[src/rtl/ps2_receptor.sv]
// PS/2 keyboard receiver: synchronise, deglitch, deserialise and check
// 11-bit frames, publishing one scancode strobe per good frame.
module ps2_receptor #(
    parameter int SYNC_STAGES    = 2,
    parameter int FILTER_LEN     = 4,
    parameter int TIMEOUT_CYCLES = 50000
) (
    input  logic        clock_fpga,
    input  logic        reset,
    input  logic        clock_intermediar,
    input  logic        data_in,
    output logic [10:0] data_in_parallel,
    output logic [3:0]  count,
    output logic [7:0]  scancode,
    output logic        code_valid,
    output logic        frame_err
);

    localparam int FW = $clog2(FILTER_LEN + 1);
    localparam int TW = $clog2(TIMEOUT_CYCLES + 1);

    typedef enum logic [1:0] {
        IDLE,
        RECV,
        DONE
    } state_t;

    state_t                 state;
    logic [SYNC_STAGES-1:0] clk_sync;
    logic [SYNC_STAGES-1:0] dat_sync;
    logic [FW-1:0]          filt_cnt;
    logic                   clk_f;
    logic                   clk_f_q;
    logic                   fall;
    logic [TW-1:0]          tcnt;
    logic                   clk_s;
    logic                   dat_s;
    logic                   frame_ok;

    assign clk_s = clk_sync[SYNC_STAGES-1];
    assign dat_s = dat_sync[SYNC_STAGES-1];

    assign frame_ok = (data_in_parallel[0] == 1'b0) &&
                      (data_in_parallel[10] == 1'b1) &&
                      (^data_in_parallel[9:1] == 1'b1);

    // Bring the asynchronous keyboard lines into the clock_fpga domain
    always_ff @(posedge clock_fpga or negedge reset) begin
        if (!reset) begin
            clk_sync <= '0;
            dat_sync <= '0;
        end else begin
            clk_sync <= {clk_sync[SYNC_STAGES-2:0], clock_intermediar};
            dat_sync <= {dat_sync[SYNC_STAGES-2:0], data_in};
        end
    end

    // Deglitch the PS/2 clock: change only after a run of equal samples
    always_ff @(posedge clock_fpga or negedge reset) begin
        if (!reset) begin
            filt_cnt <= '0;
            clk_f    <= 1'b0;
        end else if (clk_s == clk_f) begin
            filt_cnt <= '0;
        end else if (filt_cnt == FW'(FILTER_LEN - 1)) begin
            clk_f    <= clk_s;
            filt_cnt <= '0;
        end else begin
            filt_cnt <= filt_cnt + 1'b1;
        end
    end

    // One-cycle registered pulse on each falling edge of the filtered clock
    always_ff @(posedge clock_fpga or negedge reset) begin
        if (!reset) begin
            clk_f_q <= 1'b0;
            fall    <= 1'b0;
        end else begin
            clk_f_q <= clk_f;
            fall    <= clk_f_q & ~clk_f;
        end
    end

    // Frame FSM: collect bits, watch for stalls, check and publish
    always_ff @(posedge clock_fpga or negedge reset) begin
        if (!reset) begin
            state            <= IDLE;
            data_in_parallel <= '0;
            count            <= '0;
            scancode         <= '0;
            code_valid       <= 1'b0;
            frame_err        <= 1'b0;
            tcnt             <= '0;
        end else begin
            code_valid <= 1'b0;
            frame_err  <= 1'b0;
            unique case (state)
                IDLE: begin
                    tcnt <= '0;
                    if (fall && !dat_s) begin
                        data_in_parallel <= '0;
                        count            <= 4'd1;
                        state            <= RECV;
                    end
                end
                RECV: begin
                    if (fall) begin
                        tcnt                    <= '0;
                        data_in_parallel[count] <= dat_s;
                        count                   <= count + 4'd1;
                        if (count == 4'd10) begin
                            state <= DONE;
                        end
                    end else if (tcnt == TW'(TIMEOUT_CYCLES - 1)) begin
                        frame_err        <= 1'b1;
                        count            <= '0;
                        data_in_parallel <= '0;
                        tcnt             <= '0;
                        state            <= IDLE;
                    end else begin
                        tcnt <= tcnt + 1'b1;
                    end
                end
                DONE: begin
                    if (frame_ok) begin
                        scancode   <= data_in_parallel[8:1];
                        code_valid <= 1'b1;
                    end else begin
                        frame_err <= 1'b1;
                    end
                    count <= '0;
                    tcnt  <= '0;
                    state <= IDLE;
                end
                default: begin
                    state <= IDLE;
                end
            endcase
        end
    end

endmodule

[config.mk]
export PLATFORM = asap7
export DESIGN_NAME = ps2_receptor
export DESIGN_NICKNAME = d
export VERILOG_FILES = /design/src/rtl/ps2_receptor.sv
export SDC_FILE = /design/constraint.sdc
export NUM_CORES = 1
export LEC_CHECK = 0
export BUFFER_PORTS_ARGS = -buffer_cell BUFx2_ASAP7_75t_R
export CORE_ASPECT_RATIO = 0.8
export CORE_MARGIN = 0.5
export CORE_UTILIZATION = 50
export CORNER = WC
export CTS_CLUSTER_SIZE = 30
export DETAILED_ROUTE_END_ITERATION = 8
export PLACE_DENSITY = 0.71
export SLEW_MARGIN = 5
export SYNTH_ARGS = -nofsm -noshare
export SYNTH_HDL_FRONTEND = slang
export SYNTH_SLANG_ARGS = --single-unit
[constraint.sdc]
# times in ps, capacitances in fF
create_clock -name clock_fpga -period 1125 [get_ports clock_fpga]
set_clock_uncertainty 20 [all_clocks]
set_input_delay 337.5 -clock clock_fpga [delete_from_list [all_inputs] [get_ports clock_fpga]]
set_output_delay 337.5 -clock clock_fpga [all_outputs]
set_load 5 [all_outputs]
==> results of run 1 <==
==> area by class of cell <==
| class | instances | area, um2 |
|---|---|---|
| Timing Repair Buffer | 31 | 2.406 |
| Sequential cell | 53 | 20.09 |
| Tie cell | 53 | 2.318 |
| Clock buffer | 5 | 0.3645 |
| Fill cell | 458 | 34.74 |
| Inverter | 56 | 2.449 |
| Tap cell | 60 | 1.750 |
| Multi-Input combinational cell | 171 | 17.41 |
| Clock inverter | 3 | 0.2624 |
==> cells by family after synthesis <==
kind of cell,synth area share
AOI/OAI and AO/OA,0.1996
and+or+nand+nor,0.1778
buffers and inverters,0.09363
DFF,0.4850
xor gates and xnor gates,0.04294
other,0.001056
==> flip-flops by register name, indices dropped and copies added, names as in the netlist, 2 cells and up <==
signal and cells:
dat_sync 2, count 4, tcnt 16, data_in_parallel 11, clk_sync 2, state 2
filt_cnt 3, scancode 8
==> cells in the mapped netlist, drive strengths merged (4+ instances only) <==
| cell type | number |
|---|---|
| INV | 56 |
| AOI21 | 18 |
| AND4 | 14 |
| AND2 | 11 |
| OR3 | 12 |
| NAND2 | 6 |
| AND3 | 13 |
| OR2 | 4 |
| NOR2 | 8 |
| AO32 | 6 |
| DFFASRHQN | 53 |
| BUF | 18 |
| AO21 | 48 |
| XNOR2 | 9 |
==> metrics by stage <==
| step | hold WS (ps) | area, um2 | setup slack (ps) | cells |
|---|---|---|---|---|
| floorplan | 47.23 | 43.70 | 588.0 | 351 |
| global placement | 48.29 | 46.13 | 522.8 | 422 |
| detailed placement | 48.48 | 46.13 | 509.4 | 422 |
| CTS | 45.30 | 46.76 | 446.3 | 430 |
| global route | 47.29 | 47.05 | 429.5 | 432 |
| finish | 45.20 | 47.05 | 450.0 | 432 |
==> report_power, final <==
part	internal, mW	switching [mW]	total (mW)
clock	0.00490	0.0143	0.0192
sequential	0.0360	0.00676	0.0429
combinational	0.0243	0.0294	0.0540
==> worst max-delay path, stage by stage, from the launching register on <==
cell and delay [ps]:
DFFASRHQNx1 138, INVx1 38, BUFx2 51
==> routing by layer <==
layer / vias to the layer above / GRT usage / share of wire
M7: - / 0 / 0
M4: 22 / 0.02113 / 0.080
M5: 0 / 0.02462 / 0.025
M2: 1627 / 0.2292 / 0.43
M3: 154 / 0.1482 / 0.46
M1: 1091 / - / -
M6: 0 / 0 / 0
==> worst paths after layout <==
path | start | end | slack [ps] | cells past startpoint
worst min register to register | dat_sync[0] | dat_sync[1] | 45 | 1
min in group asynchronous | reset | tcnt[10] | 246 | 1
worst max-delay path | count[0] | count[0] | 450 | 2
worst max register to register | tcnt[0] | tcnt[13] | 528 | 8
worst min-delay path | dat_sync[0] | dat_sync[1] | 45 | 1
max in group asynchronous | reset | filt_cnt[0] | 659 | 2
==> reports/results.ini, run 1 <==
[outcome]
outcome=complete, no violations

[sta]
relSlewSlack=0.3340
slew_viol_final=0
fmax_mhz=1482
setup_viol=0
period_minus_slack_ps=675.0
tns_ps=0
hold_viol_final=0
tightest_slew_ps=213.1
rsz0062_at_grt=false
min_period_over_period=0.6000

[clock_network]
cts_tree=done
cts_setup_buffers=0
numCtsBuffers=5
cts_resized=0
cts_hold_buffers=0
insertion_delay_ps=90
cts_buffer_depth=2
cts.htree.levels=2
root_buffer=BUFx2
clkTransAtPathRegs_ps=75
clock-sinks=53

[power_and_ir_drop]
power.total_mw=0.1161
leakage_nw=473.4
power_per_cell_area_nw_per_um2=2467
peakVddDrop_mv=0.9555

[floorplanning]
rows=30
dieHeight_um=9.141
start_util=0.5064
dieArea_um2=102.2
core_um2=81.79
io_pins=29
die_x_um=11.18

[worst_setup_path]
crit_path_end_kind=output pin
arrival_ps=317
critPathRequiredTime_ps=768
cp_max_fo=7
start_kind=flop
crit_type=reg2out

[logic_synthesis]
synthFlopType=DFFASRHQNx1
synth_top_area_frac=0.4850
seq_area_frac_synth=0.4850
yosys.area.top_type=DFFASRHQNx1
postSynthAreaPerCell_um2=0.1385
syn_area_um2=41.42
async_flop_share=1.000
synth_area_leaders=DFFASRHQNx1 (49%), AO21x1 (10%), INVx1 (5.9%)
synthCells=299
synth_seq_cells=53
synth.distinct_cells=29
yosysWarnings=1

[detailed_routing]
dr.pass1.iters=2
wl_m2_um=297
wl_per_cell_um=1.588
drc=0
vias_per_cell=6.699
vias=2894
wirelength_um=686
m4_length_um=55
wl_m3_um=317
antenna_left=0
drtIter0Drc=61

[placement]
gp_congestion=0.5410
port-buffer-count=28
dp_hpwl_um=501.4

[finish]
layout.nets=375
fin_util=0.5752
drive_gt1_frac=0.1828
most-common-layout-cells=INVx1 (56), DFFASRHQNx1 (53), TIEHIx1 (53), AO21x1 (48), BUFx2 (34)
diodes=0
area_growth_pct=13.59
final_common_cell=INVx1

[global_route]
grt_remaining_overflow=0
grt_pass1_wl_um=1143
grt_usage=0.08500
grt_start_max_net_pins=31
grt_pass1_vias=2540

[flow_run]
drv_cap=0

[hold_path]
min_path_type=reg2reg

Power figures use the tool's default switching activity.
==> inputs of run 2 (changes only) <==
clock period = 679 ps   (was 1125 ps; I/O delays follow)
==> run 2 against run 1 <==
Against the previous run:
- routed wire length unchanged
- critical endpoint is now tcnt[13]
- setup slack got worse by 370 ps
- clock-buffer cell count increased by 1
- critical path type is now reg2reg
==> reports/results.ini, run 2 (same netlist as run 1, synthesis figures left out) <==
[global_route]
grt_pass1_vias=2498  ; -1.7%
grt_pass1_wl_um=1151  ; +0.70%
grt_remaining_overflow=0  ; unchanged
grt_usage=0.08486  ; -0.0001352
grt_start_max_net_pins=35  ; +13%

[finish]
area_growth_pct=13.30
layout.nets=375  ; unchanged
fillers=424  ; -7.4%
largest_register_ff_count=16  ; unchanged
reg_top3=tcnt: 16 flops, data_in_parallel: 11 flops, scancode: 8 flops
fin_util=0.5738  ; -0.001426
drive_gt1_frac=0.1828  ; unchanged
multiInputGateArea_um2=17.41  ; unchanged
regMostFlops=tcnt
most-common-layout-cells=INVx1 (56), DFFASRHQNx1 (53), TIEHIx1 (53), AO21x1 (48), BUFx2 (36)
diodes=0  ; unchanged
final_common_cell=INVx1
seqCellArea_um2=20.09  ; unchanged

[clock_network]
cts_resized=0  ; unchanged
cts_hold_buffers=0  ; unchanged
numCtsBuffers=5  ; unchanged
cts_buffer_depth=2  ; unchanged
cts_setup_buffers=0  ; unchanged
cts.htree.levels=2  ; unchanged
root_buffer=BUFx2
clkTransAtPathRegs_ps=74  ; -2 ps
clock-sinks=53  ; unchanged
cts_tree=done
insertion_delay_ps=88  ; -2 ps

[worst_setup_path]
cp_max_fo=23  ; +16
arrival_ps=660  ; +342 ps
path_cells=OR4x1, OR5x1, OAI21x1, NOR3x1, OA211x2, AO221x1
critPathRequiredTime_ps=744  ; -24 ps
start_kind=flop
crit_path_end_kind=flop
slowest_delay_ps=135  ; -3 ps
crit_type=reg2reg
cp_top_family=simple AND/OR/NAND/NOR gates
cp_num_buf_inv=0  ; -2
worst_path_max_delay_cell=DFFASRHQNx1

[floorplanning]
core_um2=81.79  ; unchanged
start_util=0.5064  ; unchanged
rows=30  ; unchanged
dieHeight_um=9.141  ; unchanged
io_pins=29  ; unchanged
die_x_um=11.18  ; unchanged
dieArea_um2=102.2  ; unchanged

[sta]
slew_viol_final=0  ; unchanged
min_period_over_period=0.8761
period_minus_slack_ps=594.9
rsz0062_at_grt=false
relSlewSlack=0.2883  ; -0.04564
hold_viol_final=0  ; unchanged
tns_ps=0  ; unchanged
tightest_slew_ps=227.7  ; +14.60 ps
fmax_mhz=1681
setup_viol=0  ; unchanged

[power_and_ir_drop]
leakage_nw=470.6  ; -0.60%
peakVddDrop_mv=1.813  ; +90%
power_per_cell_area_nw_per_um2=4016  ; +63%

[placement]
dp_hpwl_um=500.5  ; -0.18%
port-buffer-count=28  ; unchanged
gp_congestion=0.5516  ; +2.0%

[detailed_routing]
drc=0  ; unchanged
dr.pass1.iters=3  ; +1
wl_per_cell_um=1.588  ; unchanged
vias_per_cell=6.616  ; -1.2%
antenna_left=0  ; unchanged
vias=2858  ; -1.2%
wirelength_um=686  ; unchanged
drtIter0Drc=122  ; +100%

[flow_run]
drv_cap=0  ; unchanged

[hold_path]
min_path_type=reg2reg

[outcome]
outcome=complete, no violations

## run 2: final cells by class
cell class | instances | share of cell area
clock buffers | 6 | 0.009320
clock inverters | 2 | 0.003728
inverters | 56 | 0.05219
multi-input cells | 171 | 0.3709
flip-flops and latches | 53 | 0.4281
well taps | 60 | 0.03728
tie cells | 53 | 0.04939
repair buffers | 31 | 0.04908
## run 2: metal layers
| metal | vias to the layer above | track usage | wire length, um |
|---|---|---|---|
| M3 | 163 | 0.1458 | 318 |
| M5 | 0 | 0.02058 | 15 |
| M1 | 1091 | - | - |
| M4 | 23 | 0.01994 | 69 |
| M7 | - | 0 | 0 |
| M2 | 1581 | 0.2366 | 283 |
| M6 | 0 | 0 | 0 |
## run 2: final timing paths
kind | slack, ps | startpoint | end | depth (start not counted)
setup / recovery | 84 | tcnt[0] | tcnt[13] | 6
hold / removal | 45 | dat_sync[0] | dat_sync[1] | 1
setup reg to reg | 84 | tcnt[0] | tcnt[13] | 6
hold reg to reg | 45 | dat_sync[0] | dat_sync[1] | 1
max in group asynchronous | 357 | reset | state[0] | 2
min in group asynchronous | 129 | reset | tcnt[8] | 1
## run 2: stage by stage
step	power, mW	setup WS, ps	instance area, um2	hold slack, ps	std cells
2_1_floorplan	0.1481	142.0	43.70	47.23	351
3_3_place_gp	0.1573	108.7	46.32	47.53	424
3_5_place_dp	0.1583	98.15	46.32	48.50	424
4_1_cts	0.1887	86.11	46.93	45.75	432
5_1_grt	0.1961	67.96	46.93	48.47	432
6_report	0.1885	84.13	46.93	44.76	432
## run 2: power breakdown
group,internal [mW],leakage [nW],total (mW),switching [mW]
clock network,0.00851,8.49,0.0312,0.0227
logic,0.0379,359,0.0864,0.0481
registers,0.0597,103,0.0709,0.0111
==> inputs of run 3 (changes only) <==
CELL_PAD_IN_SITES_DETAIL_PLACEMENT = 1   (was default)
CELL_PAD_IN_SITES_GLOBAL_PLACEMENT = 2   (was default)
CORE_UTILIZATION = 40   (was 50)
GPL_ROUTABILITY_DRIVEN = 0   (was default)
PLACE_DENSITY = default   (was 0.71)
PLACE_DENSITY_LB_ADDON = 0.1   (was default)
==> run 3 against run 2 <==
Against the previous run:
- sequential power barely moved
- setup slack improved by 26 ps
- utilization fell by 10 points
- worst hold slack improved by 0.52 ps
- largest cell class unchanged
==> reports/results.ini, run 3 (same netlist as run 1, synthesis figures left out) <==
[worst_setup_path]
start_kind=flop
arrival_ps=632  ; -28 ps
crit_type=reg2reg
worst_path_max_delay_cell=DFFASRHQNx1
path_cells=OR4x1, OR5x1, OAI21x1, NOR3x1, BUFx3, AND4x1, AO221x1
cp_top_family=simple AND/OR/NAND/NOR gates
cp_max_fo=16  ; -30%
cp_num_buf_inv=1  ; +1
critPathRequiredTime_ps=742  ; -2 ps
slowest_delay_ps=127  ; -9 ps
crit_path_end_kind=flop

[power_and_ir_drop]
swShare=0.4049  ; -0.02956
p_clk_frac=0.216  ; +0.050
power_per_cell_area_nw_per_um2=4226  ; +5.2%
peakVddDrop_mv=2.687  ; +48%
combPwrFrac=0.429  ; -0.029
leakage_nw=477.4  ; +1.5%
p_switching_mw=0.08110  ; -0.96%
power.total_mw=0.2003  ; +6.3%
p_int_mw=0.1187  ; +12%
seqPwrFrac=0.355  ; -0.021

[sta]
min_period_over_period=0.8385  ; -0.03764
fmax_mhz=1757  ; +4.5%
fin_hold_ws_ps=45.27  ; +0.5160 ps
rsz0062_at_grt=false
fin_ws_ps=109.7  ; +25.56 ps
setup_viol=0  ; unchanged
period_minus_slack_ps=569.3  ; -25.56 ps
tns_ps=0  ; unchanged
hold_viol_final=0  ; unchanged
slew_viol_final=0  ; unchanged
tightest_slew_ps=256.7  ; +28.92 ps
relSlewSlack=0.1980  ; -0.09038

[detailed_routing]
vias_per_cell=6.487  ; -1.9%
drtIter0Drc=100  ; -18%
m4_length_um=38  ; -45%
drc=0  ; unchanged
wl_per_cell_um=1.778  ; +12%
antenna_left=0  ; unchanged
wl_m3_um=363  ; +14%
vias=2835  ; -0.80%
wirelength_um=777  ; +13%
dr.pass1.iters=3  ; unchanged
wl_m2_um=361  ; +28%

[finish]
final_common_cell=INVx1
fillers=697  ; +64%
layout.nets=374  ; -0.27%
drive_gt1_frac=0.1806  ; -0.002203
diodes=0  ; unchanged
reg_top3=tcnt: 16 flops, data_in_parallel: 11 flops, scancode: 8 flops
area_growth_pct=14.43
regMostFlops=tcnt
finalNonFillerCells=437  ; +1.2%
largest_register_ff_count=16  ; unchanged
most-common-layout-cells=INVx1 (56), DFFASRHQNx1 (53), TIEHIx1 (53), AO21x1 (48), BUFx2 (29)

[clock_network]
cts_tree=done
root_buffer=BUFx4
cts.htree.levels=2  ; unchanged
numCtsBuffers=5  ; unchanged
insertion_delay_ps=85  ; -3 ps
clkTransAtPathRegs_ps=41  ; -32 ps
cts_resized=0  ; unchanged
cts_setup_buffers=0  ; unchanged
cts_hold_buffers=0  ; unchanged
cts_buffer_depth=2  ; unchanged
clock-sinks=53  ; unchanged

[placement]
place_ws_ps=110.3  ; +12.19 ps
placed_cells=429  ; +1.2%
port-buffer-count=28  ; unchanged
dp_hpwl_um=559.1  ; +12%

[global_route]
grtUsagem2=0.2058  ; -0.03082
grt_remaining_overflow=0  ; unchanged
grt_start_max_net_pins=54  ; +54%
grt_usage=0.08068  ; -0.004188
use_m3=0.1531  ; +0.007270
grt_pass1_wl_um=1277  ; +11%
top_usage_layer=M2
grt_pass1_vias=2726  ; +9.1%
m4_usage=0.02040  ; +0.0004654

[flow_run]
drv_cap=0  ; unchanged

[floorplanning]
start_util=0.4119  ; -0.09450
io_pins=29  ; unchanged
core_um2=100.6  ; +23%
dieArea_um2=125.0  ; +22%
rows=33  ; +10%
dieHeight_um=10.10  ; +11%
die_x_um=12.38  ; +11%

[outcome]
outcome=complete, no violations

[hold_path]
min_path_type=reg2reg

==> run 3: cell types whose count changed in the layout (fill, tap and decap cells not counted), sizes merged <==
| cell | delta |
|---|---|
| BUF | +1 |
| INV | -2 |
==> run 3: final timing paths <==
check | startpoint | endpoint | slack, ps | cells after the start
max | tcnt[0] | tcnt[2] | 110 | 7
min | clk_sync[0] | clk_sync[1] | 45 | 1
max reg2reg | tcnt[0] | tcnt[2] | 110 | 7
min reg2reg | clk_sync[0] | clk_sync[1] | 45 | 1
max in group asynchronous | reset | clk_f | 413 | 2
min in group asynchronous | reset | count[2] | 153 | 2
==> run 3: worst reg2reg max path, stage delays in order, from the launching register on <==
cell,delay [ps]
DFFASRHQNx1,127
OR4x1,83
OR5x1,78
OAI21x1,31
NOR3x1,72
BUFx3,74
AND4x1,38
AO221x1,45
==> run 3: per-layer routing <==
metal,vias up,part of all wire
M7,-,0
M6,0,0
M5,0,0.018
M4,23,0.049
M3,80,0.47
M2,1643,0.46
M1,1089,-
==> run 3: power by group through the flow <==
| stage | clock network (mW) | logic (mW) | registers, mW |
|---|---|---|---|
| final | 0.0432 | 0.0860 | 0.0711 |
| after global routing | 0.0466 | 0.0911 | 0.0724 |
| after CTS | 0.0447 | 0.0865 | 0.0714 |
| after detailed placement | 0 | 0.0863 | 0.0729 |
| after global placement | 0 | 0.0856 | 0.0727 |
| after floorplan | 0 | 0.0789 | 0.0693 |
==> run 3: area by class of cell <==
class | count | area (um2) | share of cell area
flip-flops and latches | 53 | 20.09 | 0.4239
multi-input cells | 171 | 17.41 | 0.3673
inverters | 56 | 2.449 | 0.05168
tie cells | 53 | 2.318 | 0.04891
repair buffers | 30 | 2.216 | 0.04675
well taps | 66 | 1.925 | 0.04060
clock buffers | 8 | 0.9914 | 0.02092
==> run 3: per-stage QoR <==
stage / utilization / area (um2)
after global placement: 0.4615 / 46.41
after detailed placement: 0.4615 / 46.41
after global routing: 0.4714 / 47.40
after CTS: 0.4714 / 47.40
final: 0.4714 / 47.40
after floorplan: - / 43.70
